### src/rtl/stream_pkg.sv
`default_nettype none
// ============================================================================
// Module   : stream_pkg
// Purpose  : Shared word-stream constants, FSM state type and beat-count width
//            helper for the serializer/deserializer pair.
// Revision : 1.0 - initial release
// ============================================================================
package stream_pkg;

    localparam int WORD_W = 32;

    typedef enum logic [0:0] {
        IDLE = 1'b0,
        SEND = 1'b1
    } state_t;

    // Width of a "beats minus one" field: max(1, clog2(WORD_W/out_w))
    function automatic int nbeats_w(input int out_w);
        int n_beats;
        int width;
        n_beats = WORD_W / out_w;
        width   = 1;
        for (int i = 1; i < 6; i++) begin
            if ((1 << i) < n_beats) width = i + 1;
        end
        return width;
    endfunction

endpackage
`default_nettype wire

### src/rtl/ser_beat_ctr.sv
`default_nettype none
// ============================================================================
// Module   : ser_beat_ctr
// Purpose  : Beat position counter for the serializer; flags the last beat
//            of the word currently being sent.
// Revision : 1.0 - initial release
// ============================================================================
module ser_beat_ctr #(
    parameter int NB_W = 2
) (
    input  logic            clk,
    input  logic            rst,
    input  logic            i_load,
    input  logic            i_adv,
    input  logic [NB_W-1:0] i_nbeats,
    output logic            o_last_beat
);

    logic [NB_W-1:0] r_cnt;
    logic [NB_W-1:0] r_nb;

    always_ff @(posedge clk or posedge rst) begin
        if (rst) begin
            r_cnt <= '0;
            r_nb  <= '0;
        end else if (i_load) begin
            r_cnt <= '0;
            r_nb  <= i_nbeats;
        end else if (i_adv) begin
            r_cnt <= r_cnt + 1'b1;
        end
    end

    assign o_last_beat = (r_cnt == r_nb);

endmodule
`default_nettype wire

### src/rtl/stream_serializer.sv
`default_nettype none
// ============================================================================
// Module   : stream_serializer
// Purpose  : Splits 32-bit valid/ready words into OUT_W-bit beats with a
//            per-beat frame-last flag. Define STREAM_SER_MSB_FIRST_EN to send
//            the most significant beat first (default: LSB first).
// Revision : 1.0 - initial release
// ============================================================================
module stream_serializer
    import stream_pkg::*;
#(
    parameter  int OUT_W = 8,
    localparam int NB_W  = nbeats_w(OUT_W)
) (
    input  logic              clk,
    input  logic              rst,
    input  logic              i_valid,
    output logic              o_ready,
    input  logic [31:0]       i_data,
    input  logic [NB_W-1:0]   i_nbeats,
    input  logic              i_last,
    output logic              o_valid,
    input  logic              i_ready,
    output logic [OUT_W-1:0]  o_data,
    output logic              o_last
);

    state_t            r_state;
    state_t            w_state_nxt;
    logic [WORD_W-1:0] r_sreg;
    logic              r_flag;
    logic              w_word_xfer;
    logic              w_beat_xfer;
    logic              w_last_beat;
    logic              w_load;
    logic              w_shift;
    logic [NB_W-1:0]   w_nbeats;

    // A full-width beat means every word is a single beat.
    generate
        if (OUT_W == WORD_W) begin : g_single_beat
            assign w_nbeats = i_nbeats & {NB_W{1'b0}};
        end else begin : g_multi_beat
            assign w_nbeats = i_nbeats;
        end
    endgenerate

    always_ff @(posedge clk or posedge rst) begin
        if (rst) r_state <= IDLE;
        else     r_state <= w_state_nxt;
    end

    always_comb begin
        w_state_nxt = r_state;
        case (r_state)
            IDLE:    if (w_word_xfer) w_state_nxt = SEND;
            SEND:    if (w_beat_xfer && w_last_beat && !w_word_xfer) w_state_nxt = IDLE;
            default: w_state_nxt = IDLE;
        endcase
    end

    // Ready on the final beat lets the next word reload with no bubble.
    always_comb begin
        o_valid     = (r_state == SEND);
        o_ready     = !rst && (!o_valid || (i_ready && w_last_beat));
        w_word_xfer = i_valid && o_ready;
        w_beat_xfer = o_valid && i_ready;
        w_load      = w_word_xfer;
        w_shift     = w_beat_xfer && !w_last_beat;
        o_last      = o_valid && r_flag && w_last_beat;
    end

    always_ff @(posedge clk or posedge rst) begin
        if (rst) begin
            r_sreg <= '0;
            r_flag <= 1'b0;
        end else if (w_load) begin
            r_sreg <= i_data;
            r_flag <= i_last;
        end else if (w_shift) begin
`ifdef STREAM_SER_MSB_FIRST_EN
            r_sreg <= r_sreg << OUT_W;
`else
            r_sreg <= r_sreg >> OUT_W;
`endif
        end
    end

`ifdef STREAM_SER_MSB_FIRST_EN
    assign o_data = r_sreg[WORD_W-1 -: OUT_W];
`else
    assign o_data = r_sreg[OUT_W-1:0];
`endif

    ser_beat_ctr #(
        .NB_W (NB_W)
    ) u_beat_ctr (
        .clk         (clk),
        .rst         (rst),
        .i_load      (w_load),
        .i_adv       (w_shift),
        .i_nbeats    (w_nbeats),
        .o_last_beat (w_last_beat)
    );

endmodule
`default_nettype wire
### config.mk
export PLATFORM = ihp-sg13g2
export DESIGN_NAME = stream_serializer
export DESIGN_NICKNAME = d
export VERILOG_FILES = /design/src/rtl/stream_pkg.sv /design/src/rtl/ser_beat_ctr.sv /design/src/rtl/stream_serializer.sv
export SDC_FILE = /design/constraint.sdc
export NUM_CORES = 1
export LEC_CHECK = 0
export BUFFER_PORTS_ARGS = -buffer_cell sg13g2_buf_2
export CAP_MARGIN = 20
export CORE_MARGIN = 25
export CORE_UTILIZATION = 53
export DETAILED_ROUTE_END_ITERATION = 8
export GPL_ROUTABILITY_DRIVEN = 0
export PLACE_DENSITY = 0.88
export SETUP_SLACK_MARGIN = 0.15
export SYNTH_ARGS = -nofsm -noshare
export SYNTH_HDL_FRONTEND = slang
export SYNTH_HIERARCHICAL = 1
export SYNTH_SLANG_ARGS = --single-unit
export TNS_END_PERCENT = 30
### constraint.sdc
create_clock -name clk -period 1.42 [get_ports clk]
set_input_delay 0.142 -clock clk [delete_from_list [all_inputs] [get_ports clk]]
set_output_delay 0.142 -clock clk [all_outputs]
set_load 0.1 [all_outputs]
==> results of run 1 <==
[worst paths after layout]
kind,startpoint,endpoint,slack [ps],depth (start not counted)
worst max-delay path,u_beat_ctr/r_cnt[0]$_DFFE_PP0P_,r_sreg[18]$_DFFE_PP0P_,190,7
worst min-delay path,i_data[10],r_sreg[10]$_DFFE_PP0P_,110,2
worst max register to register,u_beat_ctr/r_cnt[0]$_DFFE_PP0P_,r_sreg[18]$_DFFE_PP0P_,190,7
worst min register to register,u_beat_ctr/r_nb[1]$_DFFE_PP0P_,u_beat_ctr/r_nb[1]$_DFFE_PP0P_,330,1
max in group asynchronous,rst,r_sreg[19]$_DFFE_PP0P_,740,4
min in group asynchronous,rst,u_beat_ctr/r_cnt[0]$_DFFE_PP0P_,220,2
[cell usage after synthesis, drive strengths merged]
master	n
a21oi	1
and2	8
and3	1
buf	16
dfrbpq	38
inv	4
mux2	60
nand2	5
nand3b	1
nor2	3
nor2b	1
xnor2	1
xor2	2
[state kept, by name (all words and copies together) (netlist names)]
register          flops
o_valid               1
u_beat_ctr/r_nb       2
u_beat_ctr/r_cnt      2
r_flag                1
r_sreg               32
[metal layers]
layer	global-route usage (%)	vias up	part of all wire (%)
Metal5	0	-	0
Metal4	0	0	0.47
Metal3	8.37	10	48
Metal2	11.6	545	51
Metal1	-	629	-
[what timing repair did]
action,4_1_cts,5_1_grt
setup buffers,0,0
setup endpoints to repair,5,27
gates cloned,0,0
resized for setup,1,3
[layout make-up]
type	instances	area, um2
timing repair buffer	66	593
clock buffer	13	160
sequential	38	1870
multi-input combinational	83	1330
fill	288	2030
clock inverter	2	10.9
inverter	4	34.5
[power groups by stage]
stage / combinational [uW] / sequential, uW / clock, uW
after floorplan: 1680 / 2380 / 0
after global placement: 1830 / 2380 / 0
after global routing: 2030 / 2420 / 574
final: 1900 / 2380 / 515
after CTS: 1900 / 2380 / 533
after detailed placement: 1890 / 2400 / 0
[critical path, cell delays in order (launching register included)]
cell      delay, ps
dfrbpq_2        200
xor2_1          110
nor2_2          110
nand3b_1        110
buf_2           120
buf_2           150
mux2_1          190
mux2_1          120
[cell families (layout without fill, tap and decap cells)]
| logic type | Yosys count | count (layout) | synth area share, % |
|---|---|---|---|
| compound gates | 1 | 1 | 0.424 |
| mux | 60 | 60 | 31.8 |
| xor+xnor | 3 | 3 | 1.27 |
| flops | 38 | 38 | 54.4 |
| simple gates | 19 | 19 | 5.04 |
| buf+inv | 20 | 85 | 7.05 |
[through the flow]
stage               cell area (um2)  instances
floorplan                      3480        141
global placement               3810        191
detailed placement             3810        191
CTS                            3980        206
global route                   3990        206
finish                         3990        206
==> flow_summary.json, run 1 <==
{
  "synth_cells": 141,
  "maxSlewHeadroom_pct": 90.9,
  "cp.arrival_ps": 1340,
  "tap_cells": 0,
  "yosysTopAreaCellShare_pct": 54.4,
  "startpoint_type": "flop",
  "p_leak_uw": 0.155,
  "holdCritPathClass": "input port to flop",
  "setup_ws_ps": 190,
  "path_clk_slew_ps": 40,
  "core_um2": 6020,
  "fin_util_pct": 66.2,
  "clk_latency_ps": 220,
  "final_antenna_net_count": 0,
  "dpl.hpwl_mm": 4.86,
  "setup_tns_ps": 0,
  "grt_pass1_vias": 1355,
  "route.metal3.wl_mm": 2.88,
  "layout.nets": 241,
  "cts_num_sinks": 38,
  "cts_hold_buf": 0,
  "comb_power_share_pct": 39.7,
  "drive_gt1_share_pct": 35.9,
  "crit_type": "flop to flop",
  "final_common_cell": "mux2_1",
  "ctsHtreeMaxLevel": 3,
  "start_util_pct": 56.8,
  "dr.pass1.iters": 4,
  "pwr-share-seq_pct": 49.6,
  "final_cell_mix": "mux2_1 (60), buf_2 (55), dfrbpq_1 (36), buf_1 (13), buf_4 (11)",
  "hold_slack_ps": 109,
  "min_period_ps": 1230,
  "portBuffers": 49,
  "wl_mm": 5.98,
  "endpoint_kind": "flop",
  "drv_fanout": 0,
  "switching_power_uw": 1410,
  "total_power_uw": 4800,
  "rsz0062_at_grt": "true",
  "grt-ovfl-total": 0,
  "cellPowerDensity_nw_per_um2": 1200,
  "via_per_inst": 5.75,
  "synthesis.area_um2": 3420,
  "cp.required_ps": 1530,
  "vias": 1184,
  "synth-seq-cells": 38,
  "cts_made_buffers": 9,
  "fmax_ghz": 0.813,
  "clock_path_buffers": 2,
  "chipWidth_um": 130,
  "drc": 0,
  "avgSynthCellArea_um2": 24.3,
  "num_io_pins": 50,
  "dp_slack_ps": 133,
  "drt-initial-drc-count": 20,
  "yosys_warnings": 4,
  "synth.area.top_cells": "dfrbpq_1 (54%), mux2_1 (32%), buf_8 (3.4%)",
  "finalCritPeriodShare_pct": 86.6,
  "cts_root_buf": "buf_4",
  "setup_viol": 0,
  "wl_metal2_mm": 3.07,
  "synth.distinct_cells": 16,
  "yosysSeqAreaShare_pct": 54.4,
  "worst_pin_slew_ps": 229,
  "internal_power_uw": 3390,
  "area_delta_synth_final_pct": 16.6,
  "syn_nets": 180,
  "yosysTopAreaCell": "dfrbpq_1",
  "drv_slew": 0,
  "grt_use_total_pct": 4.90,
  "crit_fanout": 8,
  "p_sw_share_pct": 29.4,
  "rows": 20,
  "clock_skew_ps": 6.81,
  "grt_start_max_net_pins": 9,
  "die_y_um": 130,
  "grt_pass1_wl_mm": 9.09,
  "die-area_um2": 17000,
  "maxCapViolCount": 0,
  "final-hold-violation-count": 0,
  "wl_per_cell_um": 29.0,
  "wl_metal4_um": 28,
  "status": "complete, no violations",
  "ir_worst_vdd_v": 0.00755,
  "cts_tree": "done",
  "grt_antenna_before_repair": 0,
  "power_frac_clock_pct": 10.7,
  "diodes": 0
}
No activity file was read; power rests on OpenSTA's default activity.
==> inputs of run 2 (changes only) <==
--- a/config.mk
+++ b/config.mk
@@ -12,6 +12,7 @@
 export DETAILED_ROUTE_END_ITERATION = 8
 export GPL_ROUTABILITY_DRIVEN = 0
 export PLACE_DENSITY = 0.88
+export RECOVER_POWER = 25
 export SETUP_SLACK_MARGIN = 0.15
 export SYNTH_ARGS = -nofsm -noshare
 export SYNTH_HDL_FRONTEND = slang
==> run 2 against run 1 <==
Against the previous run:
- sequential power barely moved
- routed wire length fell by 0.17%
- cell count did not move
==> flow_summary.json, run 2 (same netlist as run 1, synthesis figures left out) <==
{
  "via_per_inst": 5.74,
  "tap_cells": 0,
  "cts_made_buffers": 9,
  "fmax_ghz": 0.813,
  "p_sw_share_pct": 29.4,
  "grt_pass1_vias": 1355,
  "power_frac_clock_pct": 10.7,
  "grt_antenna_before_repair": 0,
  "portBuffers": 49,
  "chipWidth_um": 130,
  "drt-initial-drc-count": 20,
  "crit_fanout": 8,
  "internal_power_uw": 3390,
  "p_leak_uw": 0.155,
  "largest_register_ffs": 32,
  "status": "complete, no violations",
  "wl_metal2_mm": 3.06,
  "drv_fanout": 0,
  "setup_viol": 0,
  "setup_ws_ps": 189,
  "finalCritPeriodShare_pct": 86.7,
  "final_cell_area_um2": 3990,
  "final_cells": 206,
  "fillerInstances": 288,
  "drc": 0,
  "drv_slew": 0,
  "top_register": "r_sreg",
  "pwr-share-seq_pct": 49.6,
  "multi_input_area_um2": 1330,
  "dp_cells": 191,
  "maxSlewHeadroom_pct": 90.9,
  "endpoint_kind": "flop",
  "grt-ovfl-total": 0,
  "clock_skew_ps": 6.82,
  "core_um2": 6020,
  "ctsHtreeMaxLevel": 3,
  "ir_worst_vdd_v": 0.00759,
  "die_y_um": 130,
  "maxCapViolCount": 0,
  "cp.required_ps": 1530,
  "setup_tns_ps": 0,
  "placed_cell_area_um2": 3810,
  "final_cell_mix": "mux2_1 (60), buf_2 (54), dfrbpq_1 (36), buf_1 (14), buf_4 (11)",
  "worst_pin_slew_ps": 228,
  "rsz0062_at_grt": "true",
  "diodes": 0,
  "dr.pass1.iters": 4,
  "cp.arrival_ps": 1340,
  "clock_path_buffers": 2,
  "start_util_pct": 56.8,
  "layout.nets": 241,
  "startpoint_type": "flop",
  "drive_gt1_share_pct": 35.4,
  "cts_root_buf": "buf_4",
  "switching_power_uw": 1410,
  "hold_slack_ps": 109,
  "grt_pass1_wl_mm": 9.09,
  "final_common_cell": "mux2_1",
  "holdCritPathClass": "input port to flop",
  "clk_latency_ps": 220,
  "wl_mm": 5.97,
  "reg_top3": "r_sreg: 32 flops, u_beat_ctr/r_cnt: 2 flops, u_beat_ctr/r_nb: 2 flops",
  "final-hold-violation-count": 0,
  "wl_metal4_um": 28,
  "path_clk_slew_ps": 40,
  "wl_per_cell_um": 29.0,
  "area_delta_synth_final_pct": 16.5,
  "route.metal3.wl_mm": 2.88,
  "final_antenna_net_count": 0,
  "grt_start_max_net_pins": 9,
  "cellPowerDensity_nw_per_um2": 1200,
  "register_area_um2": 1870,
  "cts_tree": "done",
  "comb_power_share_pct": 39.7,
  "vias": 1183,
  "grt_use_total_pct": 4.90,
  "dp_slack_ps": 133,
  "num_io_pins": 50,
  "dpl.hpwl_mm": 4.86,
  "min_period_ps": 1230,
  "rows": 20,
  "crit_type": "flop to flop",
  "die-area_um2": 17000,
  "cts_num_sinks": 38
}
## run 2: cell types whose count changed in the layout (fill, tap and decap cells not counted)
cell | before | now
buf_2 | 55 | 54
buf_1 | 13 | 14
## run 2: cell type report
class / instances / area share, %
Clock buffer: 13 / 4.00
Clock inverter: 2 / 0.273
Inverter: 4 / 0.864
Multi-Input combinational cell: 83 / 33.3
Sequential cell: 38 / 46.8
Timing Repair Buffer: 66 / 14.8
## run 2: critical path, cell delays in order, from the launching register on
cell	delay [ps]
dfrbpq_2	200
xor2_1	110
nor2_2	110
nand3b_1	110
buf_2	120
buf_2	160
mux2_1	190
mux2_1	120
## run 2: per-stage QoR
step / utilization (%) / total power, uW
2_1_floorplan: - / 4070
3_3_place_gp: 63.2 / 4210
3_5_place_dp: 63.2 / 4290
4_1_cts: 66.1 / 4820
5_1_grt: 66.2 / 5030
6_report: 66.2 / 4800
## run 2: power by group through the flow
stage / clock network, uW / registers [uW] / logic, uW
2_1_floorplan: 0 / 2380 / 1680
3_3_place_gp: 0 / 2380 / 1830
3_5_place_dp: 0 / 2400 / 1890
4_1_cts: 533 / 2380 / 1900
5_1_grt: 574 / 2420 / 2030
6_report: 515 / 2380 / 1900
## run 2: what timing repair did
| action | 4_1_cts | 5_1_grt |
|---|---|---|
| endpoints found under the setup margin | 5 | 27 |
| hold endpoints to repair | 0 | 0 |
| gates resized for setup | 1 | 3 |
| setup buffers | 0 | 0 |
| hold buffers | 0 | 0 |
## run 2: per-layer routing
layer | GRT usage (%) | part of all wire [%] | up-vias
Metal5 | 0 | 0 | -
Metal2 | 11.6 | 51 | 544
Metal4 | 0 | 0.47 | 0
Metal3 | 8.37 | 48 | 10
Metal1 | - | - | 629
## run 2: worst paths after layout
kind,startpoint,cells past startpoint,slack [ps],end
max,u_beat_ctr/r_cnt[0]$_DFFE_PP0P_,7,190,r_sreg[18]$_DFFE_PP0P_
max in group asynchronous,rst,4,720,r_sreg[19]$_DFFE_PP0P_
min reg2reg,u_beat_ctr/r_nb[1]$_DFFE_PP0P_,1,330,u_beat_ctr/r_nb[1]$_DFFE_PP0P_
min,i_data[10],2,110,r_sreg[10]$_DFFE_PP0P_
min in group asynchronous,rst,2,240,u_beat_ctr/r_cnt[0]$_DFFE_PP0P_
max reg2reg,u_beat_ctr/r_cnt[0]$_DFFE_PP0P_,7,190,r_sreg[18]$_DFFE_PP0P_
==> inputs of run 3 (changes only) <==
--- a/config.mk
+++ b/config.mk
@@ -11,7 +11,7 @@
 export CORE_UTILIZATION = 53
 export DETAILED_ROUTE_END_ITERATION = 8
 export GPL_ROUTABILITY_DRIVEN = 0
-export PLACE_DENSITY = 0.88
+export PLACE_DENSITY_LB_ADDON = 0.08
 export RECOVER_POWER = 25
 export SETUP_SLACK_MARGIN = 0.15
 export SYNTH_ARGS = -nofsm -noshare
==> run 3 against run 2 <==
Against the previous run:
- largest power group unchanged
- design area is 0.36% higher
- register-to-register slack better by 40 ps
- routed wire length shrank 1.5%
- critical endpoint is now r_sreg[11]$_DFFE_PP0P_
- sequential share of layout area fell by 0.17 points
==> flow_summary.json, run 3 (same netlist as run 1, synthesis figures left out) <==
{
  "cts_tree": "done",
  "critical_path.max_stage_delay_ps": 200,
  "holdPathStages": 2,
  "largest_register_ffs": 32,
  "crit_cells": 7,
  "dpl.hpwl_mm": 4.64,
  "portBuffers": 49,
  "tap_cells": 0,
  "crit_slowest_cell": "dfrbpq_2",
  "clock_skew_ps": 6.83,
  "grt_antenna_before_repair": 0,
  "num_io_pins": 50,
  "core_um2": 6020,
  "clk_latency_ps": 230,
  "final_cell_mix": "mux2_1 (60), buf_2 (54), dfrbpq_1 (36), buf_1 (14), buf_4 (12)",
  "grt_pass1_vias": 1303,
  "ctsHtreeMaxLevel": 3,
  "drt-initial-drc-count": 67,
  "final_cells": 207,
  "crit_top_cell": "mux2_1",
  "die-area_um2": 17000,
  "path_clk_slew_ps": 40,
  "p_leak_uw": 0.154,
  "grt_pass1_wl_mm": 8.86,
  "reg_top3": "r_sreg: 32 flops, u_beat_ctr/r_cnt: 2 flops, u_beat_ctr/r_nb: 2 flops",
  "layout.nets": 241,
  "setup_tns_ps": 0,
  "drv_slew": 0,
  "min_period_ps": 1190,
  "cpLargestDelayFamily": "multiplexers",
  "drv_fanout": 0,
  "cp.arrival_ps": 1290,
  "finalCritPeriodShare_pct": 83.6,
  "top_register": "r_sreg",
  "final-hold-violation-count": 0,
  "grt_use_total_pct": 4.79,
  "drc": 0,
  "rsz0062_at_grt": "false",
  "via_per_inst": 5.62,
  "cts_root_buf": "buf_4",
  "dp_cells": 186,
  "maxCapViolCount": 0,
  "clock_path_buffers": 2,
  "cts_hold_buf": 0,
  "crit_fanout": 8,
  "grt-ovfl-total": 0,
  "ir_worst_vdd_v": 0.00668,
  "final_common_cell": "mux2_1",
  "cts_num_sinks": 38,
  "holdCritPathClass": "input port to flop",
  "vias": 1164,
  "fmax_ghz": 0.843,
  "maxSlewHeadroom_pct": 90.7,
  "rows": 20,
  "startpoint_type": "flop",
  "die_y_um": 130,
  "status": "complete, no violations",
  "cp.required_ps": 1530,
  "drive_gt1_share_pct": 35.7,
  "wl_per_cell_um": 28.4,
  "final_antenna_net_count": 0,
  "critical_path_buf_inv_count": 2,
  "area_delta_synth_final_pct": 17.0,
  "diodes": 0,
  "grt_start_max_net_pins": 9,
  "setup_viol": 0,
  "dr.pass1.iters": 3,
  "chipWidth_um": 130,
  "hold_slack_ps": 102,
  "wl_mm": 5.88,
  "crit_chain": "xor2_1, nor2_2, nand3b_1, buf_4, buf_2, mux2_1, mux2_1",
  "start_util_pct": 56.8,
  "r2r_cells": 7,
  "endpoint_kind": "flop",
  "cellPowerDensity_nw_per_um2": 1200,
  "crit_type": "flop to flop",
  "worst_pin_slew_ps": 234,
  "cts_made_buffers": 9
}
[run 3: area by class of cell]
type                    count  area (um2)
clock buffers              14         167
inverters                   4        34.5
repair buffers             66         599
fillers                   295        2020
flip-flops and latches     38        1870
multi-input cells          83        1330
clock inverters             2        10.9
[run 3: power breakdown]
part	switching, uW	internal (uW)
combinational	975	932
clock	252	276
sequential	182	2190
total	1410	3400
[run 3: final timing paths]
kind                                                  from                               to  slack, ps
max                        u_beat_ctr/r_cnt[0]$_DFFE_PP0P_           r_sreg[11]$_DFFE_PP0P_        230
min                                              i_data[8]            r_sreg[8]$_DFFE_PP0P_        100
max reg2reg                u_beat_ctr/r_cnt[0]$_DFFE_PP0P_           r_sreg[11]$_DFFE_PP0P_        230
min reg2reg                             r_flag$_DFFE_PP0P_               r_flag$_DFFE_PP0P_        320
max in group asynchronous                              rst           r_sreg[14]$_DFFE_PP0P_        830
min in group asynchronous                              rst  u_beat_ctr/r_cnt[1]$_DFFE_PP0P_        230
[run 3: repair_timing]
| action | CTS | global route |
|---|---|---|
| endpoints found under the hold margin | 0 | 0 |
| setup buffers | 0 | 5 |
| gates resized for setup | 0 | 1 |
| endpoints found under the setup margin | 0 | 23 |
[run 3: through the flow]
stage          instance area (um2)  setup slack [ps]  total power [uW]  util, %
2_1_floorplan                 3480              24.2              4070        -
3_3_place_gp                  3780               219              4210     62.7
3_5_place_dp                  3780               173              4280     62.7
4_1_cts                       3960               157              4820     65.7
5_1_grt                       4000               151              5020     66.4
6_report                      4000               233              4810     66.4
[run 3: routing by layer]
metal | share of wire, % | routed length [um] | track usage (%) | up-vias
Metal1 | - | - | - | 633
Metal2 | 57 | 3360 | 12.2 | 519
Metal3 | 42 | 2490 | 7.51 | 12
Metal4 | 0.51 | 30 | 0 | 0
Metal5 | 0 | 0 | 0 | -
